**config.mk**
```make
export PLATFORM = asap7
export DESIGN_NAME = nbit_serial_subtractor_flat
export DESIGN_NICKNAME = d
export VERILOG_FILES = /design/src/rtl/nbit_serial_subtractor_pkg.sv /design/src/rtl/nbit_serial_subtractor_if.sv /design/src/rtl/nbit_serial_subtractor_cla_sub_chunk.sv /design/src/rtl/nbit_serial_subtractor.sv /design/src/flat_wrapper.sv
export SDC_FILE = /design/constraint.sdc
export NUM_CORES = 1
export LEC_CHECK = 0
export CAP_MARGIN = 30
export CORE_UTILIZATION = 64
export CORNER = BC
export CTS_BUF_LIST = BUFx8_ASAP7_75t_R
export CTS_CLUSTER_SIZE = 30
export DETAILED_ROUTE_END_ITERATION = 6
export DONT_BUFFER_PORTS = 1
export PLACE_DENSITY_LB_ADDON = 0.3
export RECOVER_POWER = 50
export SLEW_MARGIN = 25
export SYNTH_ARGS = -nofsm -noshare
export SYNTH_HDL_FRONTEND = slang
export SYNTH_SLANG_ARGS = --single-unit
```
**constraint.sdc**
```tcl
# times in ps, capacitances in fF
create_clock -name clk -period 313 [get_ports clk]
set_clock_uncertainty 10 [all_clocks]
set_input_delay 31.3 -clock clk [delete_from_list [all_inputs] [get_ports clk]]
set_output_delay 31.3 -clock clk [all_outputs]
set_load 2 [all_outputs]
```
**src/rtl/nbit_serial_subtractor_pkg.sv**
```systemverilog
// -----------------------------------------------------------------------------
// nbit_sub_pkg
// Shared types and helpers for the serial subtractor:
//   state_e   : controller states (IDLE, BUSY, DONE)
//   idx_width : width of the slice index counter, clog2(BIT_NUMBER/CHUNK),
//               never less than one bit
// -----------------------------------------------------------------------------
package nbit_sub_pkg;

  typedef enum logic [1:0] {
    IDLE = 2'd0,
    BUSY = 2'd1,
    DONE = 2'd2
  } state_e;

  // Width of the slice index; a single-slice build still needs one bit.
  function automatic int idx_width(input int bit_number, input int chunk);
    int num_chunks;
    num_chunks = bit_number / chunk;
    if (num_chunks <= 1) begin
      return 1;
    end else begin
      return $clog2(num_chunks);
    end
  endfunction

endpackage : nbit_sub_pkg

```
**src/rtl/nbit_serial_subtractor_if.sv**
```systemverilog
// -----------------------------------------------------------------------------
// nbit_serial_subtractor_if
// Operand / result handshake bundle of the serial subtractor.
//   in_valid, num_one, num_two : operand channel (producer -> subtractor)
//   in_ready                   : subtractor can accept operands
//   out_valid, D               : result channel {borrow, difference}
//   out_ready                  : consumer accepts the result
//   ovf                        : signed overflow flag, present only when
//                                NBIT_SUB_OVERFLOW_EN is defined
// Modports: master = operand producer / result consumer, slave = subtractor.
// -----------------------------------------------------------------------------
interface nbit_serial_subtractor_if #(
  parameter int BIT_NUMBER = 8
);

  logic                  in_valid;
  logic                  in_ready;
  logic [BIT_NUMBER-1:0] num_one;
  logic [BIT_NUMBER-1:0] num_two;
  logic                  out_valid;
  logic                  out_ready;
  logic [BIT_NUMBER:0]   D;
`ifdef NBIT_SUB_OVERFLOW_EN
  logic                  ovf;

  modport master (
    output in_valid, num_one, num_two, out_ready,
    input  in_ready, out_valid, D, ovf
  );

  modport slave (
    input  in_valid, num_one, num_two, out_ready,
    output in_ready, out_valid, D, ovf
  );
`else
  modport master (
    output in_valid, num_one, num_two, out_ready,
    input  in_ready, out_valid, D
  );

  modport slave (
    input  in_valid, num_one, num_two, out_ready,
    output in_ready, out_valid, D
  );
`endif

endinterface : nbit_serial_subtractor_if

```
**src/rtl/nbit_serial_subtractor_cla_sub_chunk.sv**
```systemverilog
// -----------------------------------------------------------------------------
// cla_sub_chunk
// Combinational CHUNK-bit slice subtractor: d = a - b - bin.
// Implemented as the adder a + ~b + ~bin using generate/propagate terms, so
// the borrow out is the inverted carry out.
//   a, b  : slice operands
//   bin   : borrow in from the lower slice
//   d     : slice difference
//   bout  : borrow out to the next slice
// -----------------------------------------------------------------------------
module cla_sub_chunk #(
  parameter int CHUNK = 4
) (
  input  logic [CHUNK-1:0] a,
  input  logic [CHUNK-1:0] b,
  input  logic             bin,
  output logic [CHUNK-1:0] d,
  output logic             bout
);

  logic [CHUNK-1:0] g_s;
  logic [CHUNK-1:0] p_s;
  logic [CHUNK:0]   c_s;

  // Generate/propagate of a + ~b; the inverted borrow is the carry in.
  always_comb begin
    g_s = a & ~b;
    p_s = a ^ ~b;
  end

  // Carry chain, difference bits and borrow out.
  always_comb begin
    c_s    = '0;
    c_s[0] = ~bin;
    for (int i = 0; i < CHUNK; i++) begin
      c_s[i+1] = g_s[i] | (p_s[i] & c_s[i]);
    end
    d    = p_s ^ c_s[CHUNK-1:0];
    bout = ~c_s[CHUNK];
  end

endmodule : cla_sub_chunk

```
**src/rtl/nbit_serial_subtractor.sv**
```systemverilog
// -----------------------------------------------------------------------------
// nbit_serial_subtractor
// Multi-cycle unsigned subtractor: D = {borrow, num_one - num_two mod
// 2^BIT_NUMBER}, computed one CHUNK-bit slice per clock with the borrow
// carried between slices. Latency from input handshake to out_valid is
// BIT_NUMBER/CHUNK cycles. BIT_NUMBER must be a multiple of CHUNK.
//
// Ports:
//   clk    : clock, all state changes on the rising edge
//   rst_n  : asynchronous active-low reset
//   bus    : nbit_serial_subtractor_if.slave (in_valid/in_ready/num_one/
//            num_two, out_valid/out_ready/D, optional ovf)
//
// Build option: NBIT_SUB_OVERFLOW_EN adds bus.ovf, the signed two's-complement
// overflow of num_one - num_two, valid with out_valid and held with D.
//
// in_ready and out_valid are registered. in_ready stays low during reset and
// rises on the first clock edge after release.
// -----------------------------------------------------------------------------
module nbit_serial_subtractor
  import nbit_sub_pkg::*;
#(
  parameter int BIT_NUMBER = 8,
  parameter int CHUNK      = 4
) (
  input logic                     clk,
  input logic                     rst_n,
  nbit_serial_subtractor_if.slave bus
);

  localparam int                NUM_CHUNKS = BIT_NUMBER / CHUNK;
  localparam int                IDX_W      = idx_width(BIT_NUMBER, CHUNK);
  localparam logic [IDX_W-1:0]  LAST_IDX   = IDX_W'(NUM_CHUNKS - 1);
  localparam int                MSB        = BIT_NUMBER - 1;

  state_e                state_r;
  logic [IDX_W-1:0]      idx_r;
  logic                  borrow_r;
  logic [BIT_NUMBER-1:0] a_r;
  logic [BIT_NUMBER-1:0] b_r;
  logic [BIT_NUMBER-1:0] diff_r;
  logic [BIT_NUMBER:0]   d_r;
  logic                  in_ready_r;
  logic                  out_valid_r;
`ifdef NBIT_SUB_OVERFLOW_EN
  logic                  ovf_r;
`endif

  logic [CHUNK-1:0]      a_slice_s;
  logic [CHUNK-1:0]      b_slice_s;
  logic [CHUNK-1:0]      d_slice_s;
  logic                  bout_s;
  logic [BIT_NUMBER-1:0] diff_next_s;

  // Select the operand slice addressed by the index counter.
  always_comb begin
    a_slice_s = '0;
    b_slice_s = '0;
    for (int k = 0; k < NUM_CHUNKS; k++) begin
      if (idx_r == IDX_W'(k)) begin
        a_slice_s = a_r[k*CHUNK +: CHUNK];
        b_slice_s = b_r[k*CHUNK +: CHUNK];
      end else begin
        a_slice_s = a_slice_s;
        b_slice_s = b_slice_s;
      end
    end
  end

  cla_sub_chunk #(
    .CHUNK (CHUNK)
  ) u_slice (
    .a    (a_slice_s),
    .b    (b_slice_s),
    .bin  (borrow_r),
    .d    (d_slice_s),
    .bout (bout_s)
  );

  // Merge the fresh slice result into the running difference.
  always_comb begin
    diff_next_s = diff_r;
    for (int k = 0; k < NUM_CHUNKS; k++) begin
      if (idx_r == IDX_W'(k)) begin
        diff_next_s[k*CHUNK +: CHUNK] = d_slice_s;
      end else begin
        diff_next_s[k*CHUNK +: CHUNK] = diff_r[k*CHUNK +: CHUNK];
      end
    end
  end

  // Controller FSM, slice counter, operand/result registers and handshakes.
  always_ff @(posedge clk or negedge rst_n) begin
    if (!rst_n) begin
      state_r     <= IDLE;
      idx_r       <= '0;
      borrow_r    <= 1'b0;
      a_r         <= '0;
      b_r         <= '0;
      diff_r      <= '0;
      d_r         <= '0;
      in_ready_r  <= 1'b0;
      out_valid_r <= 1'b0;
`ifdef NBIT_SUB_OVERFLOW_EN
      ovf_r       <= 1'b0;
`endif
    end else begin
      case (state_r)
        IDLE: begin
          // in_ready_r gates acceptance so operands are only taken on an
          // edge where in_ready was visibly high.
          if (in_ready_r && bus.in_valid) begin
            a_r        <= bus.num_one;
            b_r        <= bus.num_two;
            borrow_r   <= 1'b0;
            idx_r      <= '0;
            in_ready_r <= 1'b0;
            state_r    <= BUSY;
          end else begin
            in_ready_r <= 1'b1;
          end
        end

        BUSY: begin
          diff_r   <= diff_next_s;
          borrow_r <= bout_s;
          if (idx_r == LAST_IDX) begin
            d_r         <= {bout_s, diff_next_s};
            out_valid_r <= 1'b1;
            state_r     <= DONE;
`ifdef NBIT_SUB_OVERFLOW_EN
            // Signed overflow: operands differ in sign and the result sign
            // differs from the minuend sign.
            ovf_r <= (a_r[MSB] != b_r[MSB]) && (diff_next_s[MSB] != a_r[MSB]);
`endif
          end else begin
            idx_r <= idx_r + IDX_W'(1);
          end
        end

        DONE: begin
          // D (and ovf) stay untouched here so they remain valid after the
          // handshake until the next result overwrites them.
          if (bus.out_ready) begin
            out_valid_r <= 1'b0;
            in_ready_r  <= 1'b1;
            state_r     <= IDLE;
          end else begin
            out_valid_r <= 1'b1;
          end
        end

        default: begin
          state_r     <= IDLE;
          in_ready_r  <= 1'b0;
          out_valid_r <= 1'b0;
        end
      endcase
    end
  end

  assign bus.in_ready  = in_ready_r;
  assign bus.out_valid = out_valid_r;
  assign bus.D         = d_r;
`ifdef NBIT_SUB_OVERFLOW_EN
  assign bus.ovf       = ovf_r;
`endif

endmodule : nbit_serial_subtractor

```
**src/flat_wrapper.sv**
```systemverilog
// flat-port wrapper written by rule: the top's interface ports become plain ports
module nbit_serial_subtractor_flat import nbit_sub_pkg::*;
#(
  parameter int BIT_NUMBER = 8,
  parameter int CHUNK      = 4
)
  (clk, rst_n, bus_in_valid, bus_num_one, bus_num_two, bus_out_ready, bus_in_ready, bus_out_valid, bus_D);
  nbit_serial_subtractor_if #(.BIT_NUMBER(BIT_NUMBER)) bus_i ();
  input logic clk;
  input logic rst_n;
  input wire logic [$bits(bus_i.in_valid)-1:0] bus_in_valid;
  input wire logic [$bits(bus_i.num_one)-1:0] bus_num_one;
  input wire logic [$bits(bus_i.num_two)-1:0] bus_num_two;
  input wire logic [$bits(bus_i.out_ready)-1:0] bus_out_ready;
  output wire logic [$bits(bus_i.in_ready)-1:0] bus_in_ready;
  output wire logic [$bits(bus_i.out_valid)-1:0] bus_out_valid;
  output wire logic [$bits(bus_i.D)-1:0] bus_D;
  assign bus_i.in_valid = bus_in_valid;
  assign bus_i.num_one = bus_num_one;
  assign bus_i.num_two = bus_num_two;
  assign bus_i.out_ready = bus_out_ready;
  assign bus_in_ready = bus_i.in_ready;
  assign bus_out_valid = bus_i.out_valid;
  assign bus_D = bus_i.D;
  nbit_serial_subtractor #(.BIT_NUMBER(BIT_NUMBER), .CHUNK(CHUNK)) u_core (.clk(clk), .rst_n(rst_n), .bus(bus_i));
endmodule
```
==> metrics.md, run 1 <==
| Metric | Value |
|---|---|
| Hold path start | `bus_num_two[4]` |
| Worst-Skew Late Latency | `35 ps` |
| Die width | `8.44 um` |
| Top cells by area, synth | `DFFASRHQNx1, AND5x1, INVx1, AOI21x1, AO21x1` |
| Setup TNS | `0 ps` |
| Final setup violation count | `0` |
| Nature of the critical path startpoint | `flip-flop` |
| Via count | `1787` |
| Reg power frac | `35.3%` |
| CP max FO | `8` |
| Die area | `71.3 sq um` |
| Num CTS Buffers | `5` |
| Postcts setup bufs | `0` |
| Initial Util | `67.1%` |
| Total power | `997 uW` |
| I/O pins | `31` |
| Max frequency | `3470 MHz` |
| Logic pwr share | `50.3%` |
| Pwr Density | `33300 mW/mm^2` |
| Post-route ant nets | `0` |
| Port Buf Inserts | `0` |
| Net Sw Frac | `39.9%` |
| Worst slew margin | `67.3%` |
| Drt pass-1 iters | `4` |
| Yosys warnings | `1` |
| Cell count after synthesis | `184` |
| CP max-delay cell | `DFFASRHQNx1` |
| Maximum capacitance violations | `0` |
| First-pass GRT wire length | `764 um` |
| Clock share of power | `14.3%` |
| CP arrival | `299 ps` |
| Share of layout cells above drive strength 1 | `18.8%` |
| Clk slew on worst S/H paths | `11 ps` |
| Clock sink count | `35` |
| Hold Vio Cnt, Final | `0` |
| GR Overflow Total | `0` |
| Area growth from synthesis to layout | `12.6%` |
| Crit path top cell by count | `FAx1` |
| Hold crit path type | `in -> reg` |
| Rows | `23` |
| Core Area | `39.6 sq um` |
| CP Class | `reg -> reg` |
| Async set-reset flop share out of synthesis | `100%` |
| Largest net degree at the start of global routing | `36` |
| Static Leakage | `0.0131 uW` |
| Seq/Total Area, Yosys | `49.9%` |
| FF-to-FF End | `u_core.bus.D[7]$_DFFE_PN0P_` |
| TritonCTS clock tree | `built` |
| R2R depth | `9` |
| CTS Buffer Depth | `2` |
| Slew of the pin with the lowest slew margin | `105 ps` |
| Average size of a mapped cell | `0.144 sq um` |
| Initial drt markers | `137` |
| Worst hold stages | `2` |
| Int Pwr | `599 uW` |
| Post-Syn Area | `26.6 sq um` |
| Hpwl dp | `347 um` |
| Seq cells post-synth | `35` |
| Drc violations | `0` |
| Post-synth top flop | `DFFASRHQNx1` |
| Worst path cell trace | `INVx1 -> AO21x1 -> FAx1 -> FAx1 -> INVx1 -> FAx1 -> FAx1 -> AND4x1 -> AOI21x1` |
| Nets | `242` |
| Synth unique cells | `26` |
| Critical path's largest stage delay | `59 ps` |
| Clock root cell | `BUFx8` |
| Final Slew Violations | `0` |
| Reg2reg start | `u_core.idx_r$_DFFE_PN0P_` |
| Final period util | `92.0%` |
| Vias in the first global route | `1667` |
| GRT Total Usage | `8.63%` |
| Hold Path End | `u_core.b_r[4]$_DFFE_PN0P_` |
| Status | `finished, final reports clean` |
| Routed len/inst | `1.80 um` |
| Reg2Reg Setup Slack | `25 ps` |
| Crit. End Element | `flip-flop` |
| P_sw | `398 uW` |
| Die height | `8.44 um` |
| # diodes | `0` |
| Final GP Congestion | `0.494` |
| Htree depth | `2` |
| Vias per inst | `6.77` |
| Post-synth top area share | `49.9%` |
| RSZ-0062 raised after global routing | `no` |
| Min Tclk post-route | `288 ps` |
| Final wirelength | `476 um` |
| Synth area leader | `DFFASRHQNx1` |
| Max IR drop VDD | `9.14 mV` |
| CP required | `324 ps` |
==> power by group through the flow <==
stage                     Clock, uW  Sequential, uW  Combinational, uW
final                           143             352                502
after CTS                       143             352                501
after global routing            148             356                523
after global placement            0             353                487
after detailed placement          0             356                494
after floorplan                   0             342                469
==> logic make-up (layout without fill, tap and decap cells) <==
family,Yosys count,in the layout,share of synthesized area [%]
AND/OR/NAND/NOR,50,50,19.0
buffers and inverters,50,50,10.7
AO/OA/AOI/OAI,44,44,17.1
flip-flops,35,35,49.9
adder cells (fa/ha/maj),4,4,3.07
other,1,35,0.165
==> cell usage after synthesis (5+ instances only) <==
cell / number
AOI21x1: 10
AND4x1: 11
BUFx2: 11
AO21x1: 13
NAND2x1: 5
OA21x2: 6
INVx1: 34
AND2x2: 5
DFFASRHQNx1: 35
AND5x1: 16
AO21x2: 10
==> what timing repair did <==
action | in CTS | in global routing
hold endpoints to repair | 35 | 0
hold buffers | 1 | 0
resized for setup | 0 | 0
==> how the worst max path moves through the flow <==
stage | from | endpoint | slack [ps] | cells past startpoint
final | u_core.idx_r$_DFFE_PN0P_ | u_core.bus.D[7]$_DFFE_PN0P_ | 25 | 9
after global routing | u_core.idx_r$_DFFE_PN0P_ | u_core.bus.D[7]$_DFFE_PN0P_ | 16 | 9
after CTS | u_core.idx_r$_DFFE_PN0P_ | u_core.bus.D[7]$_DFFE_PN0P_ | 25 | 9
after detailed placement | u_core.idx_r$_DFFE_PN0P_ | u_core.bus.D[7]$_DFFE_PN0P_ | 29 | 9
after global placement | u_core.idx_r$_DFFE_PN0P_ | u_core.bus.D[7]$_DFFE_PN0P_ | 37 | 9
after floorplan | u_core.idx_r$_DFFE_PN0P_ | u_core.diff_r[3]$_DFFE_PN0P_ | 21 | 11
==> per-layer routing <==
metal / wire length, um / track usage [%] / up-vias
M1: - / - / 655
M2: 158 / 19.2 / 964
M3: 242 / 17.1 / 140
M4: 49 / 3.24 / 28
M5: 26 / 3.02 / 0
M6: 0 / 0 / 0
M7: 0 / 0 / -
==> area by class of cell <==
cell class                      count  area [sq um]
Timing Repair Buffer                7         0.598
Clock inverter                      1        0.0583
Fill cell                         197          9.65
Tie cell                           35          1.53
Inverter                           36          1.66
Sequential cell                    35          13.3
Clock buffer                        6          1.05
Multi-Input combinational cell     98          10.4
Tap cell                           46          1.34
==> cell usage in the layout (no fill, tap or decap), drive strengths merged <==
| cell type | Yosys | final |
|---|---|---|
| AND3 | 4 | 4 |
| NOR2 | 1 | 1 |
| OR2 | 1 | 1 |
| AOI21 | 10 | 10 |
| FA | 4 | 4 |
| TIEHI | 1 | 35 |
| OA211 | 2 | 2 |
| OA21 | 6 | 6 |
| DFFASRHQN | 35 | 35 |
| AND2 | 5 | 5 |
| OR4 | 3 | 3 |
| NAND2 | 5 | 5 |
| INV | 36 | 37 |
| AND4 | 11 | 11 |
| BUF | 14 | 13 |
| OAI21 | 2 | 2 |
| AO21 | 23 | 23 |
| AND5 | 16 | 16 |
| AO22 | 1 | 1 |
| OR3 | 4 | 4 |
==> worst max-delay path: cells and delay by family (launching register included) <==
kind / cells / cell delay (ps)
adders and majority gates: 4 / 106
DFF: 1 / 59
buffers and inverters: 2 / 45
AOI/OAI and AO/OA: 2 / 32
and+or+nand+nor: 1 / 22
==> metrics by stage <==
| stage | util, % | cells | cell area, sq um | hold WS [ps] | worst slack, ps |
|---|---|---|---|---|---|
| after global routing | 75.6 | 264 | 29.9 | 0.705 | 16.1 |
| after detailed placement | 72.6 | 256 | 28.7 | 5.06 | 29.4 |
| after global placement | 72.6 | 256 | 28.7 | 5.20 | 37.1 |
| final | 75.6 | 264 | 29.9 | 1.34 | 25.1 |
| after CTS | 75.6 | 264 | 29.9 | 1.41 | 25.4 |
| after floorplan | - | 218 | 28.1 | 4.40 | 21.3 |
==> state kept, by name, summed over array words and instances, names as in the netlist <==
| register | count |
|---|---|
| u_core.state_r | 2 |
| u_core.borrow_r | 1 |
| u_core.bus.out_valid | 1 |
| u_core.idx_r | 1 |
| u_core.bus.D | 9 |
| u_core.a_r | 8 |
| u_core.bus.in_ready | 1 |
| u_core.diff_r | 4 |
| u_core.b_r | 8 |
(Power assumes the default switching activity.)
==> inputs of run 2 (changes only) <==
PLACE_DENSITY = 0.82   (was not set)
PLACE_DENSITY_LB_ADDON = not set   (was 0.3)
==> metrics.md, run 2 (synthesized netlist as in run 1, its figures left out) <==
| Metric | Value |
|---|---|
| Worst-Skew Late Latency | `36 ps (about the same)` |
| Buf/Inv on CP | `3 (+1)` |
| Max frequency | `3640 MHz (+4.9%)` |
| Static Leakage | `0.0129 uW (-1.7%)` |
| Area growth from synthesis to layout | `11.7%` |
| Crit path top cell by count | `FAx1` |
| Final GP Congestion | `0.489 (-1.0%)` |
| Clock root cell | `BUFx8` |
| GR Overflow Total | `0 (unchanged)` |
| CP top delay family | `adder cells` |
| CP arrival | `286 ps (-13 ps)` |
| Vias per inst | `6.71 (-0.86%)` |
| Die height | `8.44 um (unchanged)` |
| RSZ-0062 raised after global routing | `no` |
| Port Buf Inserts | `0 (unchanged)` |
| Worst path cell trace | `INVx1 -> BUFx3 -> AO21x1 -> FAx1 -> INVx1 -> FAx1 -> FAx1 -> AND4x1 -> AOI21x1` |
| Drt pass-1 iters | `4 (unchanged)` |
| TritonCTS clock tree | `built` |
| CP startpoint | `u_core.idx_r$_DFFE_PN0P_` |
| Status | `finished, final reports clean` |
| Reg2reg start | `u_core.idx_r$_DFFE_PN0P_` |
| Hold_ws | `0.806 ps (-0.536 ps)` |
| Share of layout cells above drive strength 1 | `18.4% (-0.37 points)` |
| Setup TNS | `0 ps (unchanged)` |
| Postcts setup bufs | `0 (unchanged)` |
| Initial Util | `67.1% (unchanged)` |
| Hold crit path type | `in -> reg` |
| Nature of the critical path startpoint | `flip-flop` |
| Critical path's largest stage delay | `58 ps (about the same)` |
| Die width | `8.44 um (unchanged)` |
| Drc violations | `0 (unchanged)` |
| Num CTS Buffers | `5 (unchanged)` |
| Nets | `240 (-0.83%)` |
| Post-route ant nets | `0 (unchanged)` |
| Maximum capacitance violations | `0 (unchanged)` |
| Die area | `71.3 sq um (unchanged)` |
| Number of flip-flops in the largest register | `9 (unchanged)` |
| Pwr Density | `32900 mW/mm^2 (-1.3%)` |
| Htree depth | `2 (unchanged)` |
| Routed len/inst | `1.71 um (-4.9%)` |
| Rows | `23 (unchanged)` |
| CP max-delay cell | `DFFASRHQNx1` |
| Hpwl dp | `336 um (-3.1%)` |
| I/O pins | `31 (unchanged)` |
| Largest net degree at the start of global routing | `36 (unchanged)` |
| Clk slew on worst S/H paths | `11 ps (about the same)` |
| CTS Buffer Depth | `2 (unchanged)` |
| Vias in the first global route | `1674 (+0.42%)` |
| Via count | `1765 (-1.2%)` |
| Min Tclk post-route | `275 ps (-13.3 ps)` |
| Core Area | `39.6 sq um (unchanged)` |
| CP max FO | `14 (+6)` |
| Final setup violation count | `0 (unchanged)` |
| Commonest cells after routing, fill and taps aside | `DFFASRHQNx1, TIEHIx1, INVx1` |
| Max IR drop VDD | `9.47 mV (+3.6%)` |
| Hold Vio Cnt, Final | `0 (unchanged)` |
| # diodes | `0 (unchanged)` |
| CP required | `325 ps (about the same)` |
| Final Slew Violations | `0 (unchanged)` |
| Final wirelength | `451 um (-5.3%)` |
| CP Class | `reg -> reg` |
| Slew of the pin with the lowest slew margin | `106 ps (+1.79 ps)` |
| Initial drt markers | `64 (-53%)` |
| Crit. End Element | `flip-flop` |
| Clock sink count | `35 (unchanged)` |
| Hold path start | `bus_in_valid` |
| Layout fillers | `197 (unchanged)` |
| GRT Total Usage | `8.54% (-0.082 points)` |
| First-pass GRT wire length | `754 um (-1.3%)` |
| Worst slew margin | `66.8% (-0.56 points)` |
| Final period util | `87.7% (-4.3 points)` |
-- run 2: changes by cell type in the layout (fill, tap and decap cells not counted), sizes merged --
| cell | delta |
|---|---|
| BUF | -3 |
| INV | +2 |
-- run 2: final timing paths --
path                                            endpoint  slack, ps  cells past startpoint
min in group asynchronous    u_core.bus.D[6]$_DFFE_PN0P_          4                      1
min reg2reg                  u_core.bus.D[5]$_DFFE_PN0P_         29                      1
max reg2reg                 u_core.diff_r[3]$_DFFE_PN0P_         38                      9
max in group asynchronous      u_core.a_r[4]$_DFFE_PN0P_        270                      1
max                         u_core.diff_r[3]$_DFFE_PN0P_         38                      9
min                        u_core.state_r[0]$_DFFE_PN0P_        0.8                      2
-- run 2: metrics by stage --
step / power [uW] / worst slack, ps / util, % / cell area (sq um) / instances
finish: 976 / 38.4 / 75.0 / 29.7 / 263
global route: 1010 / 27.4 / 75.0 / 29.7 / 263
CTS: 976 / 39.4 / 75.0 / 29.7 / 263
detailed placement: 840 / 41.1 / 72.2 / 28.6 / 254
global placement: 831 / 49.3 / 72.2 / 28.6 / 254
floorplan: 811 / 21.3 / - / 28.1 / 218
-- run 2: layout make-up --
class	instances	area (sq um)	share of cell area, %
timing repair buffer	5	0.423	1.42
multi-input combinational	98	10.4	35.1
tap	46	1.34	4.52
tie	35	1.53	5.16
inverter	36	1.66	5.60
clock buffer	5	0.875	2.95
clock inverter	3	0.175	0.589
sequential	35	13.3	44.7
-- run 2: report_power, final --
| part | internal [uW] | switching (uW) |
|---|---|---|
| Sequential | 288 | 60.2 |
| Clock | 75.2 | 58.8 |
| Combinational | 217 | 276 |
| Total | 581 | 395 |
-- run 2: timing repair --
item / 4_1_cts / 5_1_grt
hold buffers: 1 / 0
gates resized for setup: 0 / 0
hold endpoints to repair: 35 / 0
-- run 2: per-layer routing --
metal | wire length [um] | global-route usage [%] | share of wire (%)
M2 | 146 | 18.7 | 32
M3 | 223 | 16.6 | 49
M4 | 58 | 3.84 | 13
M5 | 23 | 3.15 | 5.1
M6 | 0 | 0 | 0
M7 | 0 | 0 | 0
==> inputs of run 3 (changes only) <==
CORE_UTILIZATION = 55   (was 64)
CTS_CLUSTER_SIZE = not set   (was 30)
PLACE_DENSITY = 0.73   (was 0.82)
==> metrics.md, run 3 (synthesized netlist as in run 1, its figures left out) <==
| Metric | Value |
|---|---|
| Status | `finished, final reports clean` |
| Post-route setup slack | `30.2 ps (-8.22 ps)` |
| Die area | `80.1 sq um (+12%)` |
| Htree depth | `2 (unchanged)` |
| Drc violations | `0 (unchanged)` |
| Final period util | `90.3% (+2.6 points)` |
| Commonest cells after routing, fill and taps aside | `INVx1, DFFASRHQNx1, TIEHIx1` |
| Wire length on M3 | `238 um (+6.7%)` |
| # diodes | `0 (unchanged)` |
| GRT Total Usage | `7.56% (-0.98 points)` |
| Setup WS pre-CTS | `31.7 ps (-9.41 ps)` |
| Number of flip-flops in the largest register | `9 (unchanged)` |
| Pwr Density | `33400 mW/mm^2 (+1.6%)` |
| Min Tclk post-route | `283 ps (+8.22 ps)` |
| Post-route ant nets | `0 (unchanged)` |
| CP startpoint | `u_core.idx_r$_DFFE_PN0P_` |
| Max frequency | `3540 MHz (-2.9%)` |
| Area growth from synthesis to layout | `13.3%` |
| Via count | `1740 (-1.4%)` |
| Maximum capacitance violations | `0 (unchanged)` |
| GR Overflow Total | `0 (unchanged)` |
| CP Depth | `9 (unchanged)` |
| Rows | `25 (+8.7%)` |
| WL M4 | `44 um (-24%)` |
| Clk slew on worst S/H paths | `11 ps (about the same)` |
| Nature of the critical path startpoint | `flip-flop` |
| Routed len/inst | `1.76 um (+2.9%)` |
| Hold crit path type | `in -> reg` |
| CP max FO | `14 (unchanged)` |
| Worst-Skew Late Latency | `36 ps (about the same)` |
| CP arrival | `294 ps (+7 ps)` |
| Crit path top cell by count | `FAx1` |
| Final Slew Violations | `0 (unchanged)` |
| Nets | `241 (+0.42%)` |
| Buf/Inv on CP | `3 (unchanged)` |
| Hold Vio Cnt, Final | `0 (unchanged)` |
| Worst hold stages | `2 (unchanged)` |
| CP top delay family | `adder cells` |
| Final setup violation count | `0 (unchanged)` |
| CTS Buffer Depth | `2 (unchanged)` |
| Max IR drop VDD | `5.90 mV (-38%)` |
| CP Class | `reg -> reg` |
| Critical path's largest stage delay | `63 ps (+5 ps)` |
| Worst path cell trace | `INVx1 -> BUFx3 -> AO21x1 -> FAx1 -> INVx1 -> FAx1 -> FAx1 -> AND4x1 -> AOI21x1` |
| Slew of the pin with the lowest slew margin | `108 ps (+2.01 ps)` |
| First-pass GRT wire length | `751 um (-0.40%)` |
| Num CTS Buffers | `5 (unchanged)` |
| Vias in the first global route | `1678 (+0.24%)` |
| Worst slew margin | `66.1% (-0.63 points)` |
| Static Leakage | `0.0132 uW (+2.2%)` |
| Initial drt markers | `21 (-67%)` |
| RSZ-0062 raised after global routing | `no` |
| Final wirelength | `473 um (+4.9%)` |
| Postcts setup bufs | `0 (unchanged)` |
| Largest net degree at the start of global routing | `36 (unchanged)` |
| Share of layout cells above drive strength 1 | `18.3% (-0.085 points)` |
| CTS resizes | `0 (unchanged)` |
| Vias per inst | `6.49 (-3.3%)` |
| Reg2reg start | `u_core.idx_r$_DFFE_PN0P_` |
| TritonCTS clock tree | `built` |
| Hpwl dp | `352 um (+4.8%)` |
| Setup TNS | `0 ps (unchanged)` |
| M2 WL | `165 um (+13%)` |
| Clock sink count | `35 (unchanged)` |
| Initial Util | `56.9% (-10 points)` |
| R2R depth | `9 (unchanged)` |
| Port Buf Inserts | `0 (unchanged)` |
| Final GP Congestion | `0.494 (+0.90%)` |
| I/O pins | `31 (unchanged)` |
| CP max-delay cell | `DFFASRHQNx1` |
| Drt pass-1 iters | `2 (-2)` |
| Clock root cell | `BUFx8` |
| Die height | `8.95 um (+6.0%)` |
| Die width | `8.95 um (+6.0%)` |
| Core Area | `46.7 sq um (+18%)` |
| CP required | `324 ps (about the same)` |
| Hold path start | `bus_in_valid` |
| Crit. End Element | `flip-flop` |
[run 3: repair_timing]
action	CTS	global route
hold buffers	1	0
endpoints found under the setup margin	0	0
hold endpoints to repair	35	0
[run 3: worst paths after layout]
path	end	slack, ps
worst max-delay path	u_core.bus.D[7]$_DFFE_PN0P_	30
worst min-delay path	u_core.state_r[0]$_DFFE_PN0P_	0.6
worst max register to register	u_core.bus.D[7]$_DFFE_PN0P_	30
worst min register to register	u_core.bus.D[6]$_DFFE_PN0P_	29
max in group asynchronous	u_core.a_r[3]$_DFFE_PN0P_	267
min in group asynchronous	u_core.idx_r$_DFFE_PN0P_	5
[run 3: metrics by stage]
step	power, uW	util [%]	area [sq um]	std cells	hold slack, ps
5_1_grt	1040	64.5	30.1	268	0.139
3_3_place_gp	837	61.7	28.8	259	5.32
2_1_floorplan	811	-	28.1	218	4.40
6_report	1010	64.5	30.1	268	0.608
4_1_cts	1010	64.5	30.1	268	0.0419
3_5_place_dp	847	61.7	28.8	259	5.20
[run 3: layer usage]
metal / up-vias / share of wire [%] / GRT usage (%)
M7: - / 0 / 0
M3: 87 / 50 / 15.4
M6: 0 / 0 / 0
M4: 25 / 9.3 / 3.36
M5: 0 / 5.1 / 3.24
M1: 654 / - / -
M2: 974 / 35 / 15.1
[run 3: area by class of cell]
| class | count | area (sq um) |
|---|---|---|
| sequential | 35 | 13.3 |
| tie | 35 | 1.53 |
| clock buffer | 7 | 1.22 |
| multi-input combinational | 98 | 10.4 |
| clock inverter | 1 | 0.0437 |
| inverter | 36 | 1.66 |
| tap | 50 | 1.46 |
| timing repair buffer | 6 | 0.510 |
| fill | 264 | 16.5 |
[run 3: power by group]
group | switching [uW] | leakage [uW] | internal (uW)
sequential | 61.1 | 0.00410 | 288
combinational | 278 | 0.00798 | 221
clock | 56.5 | 0.00108 | 101
total | 395 | 0.0132 | 610
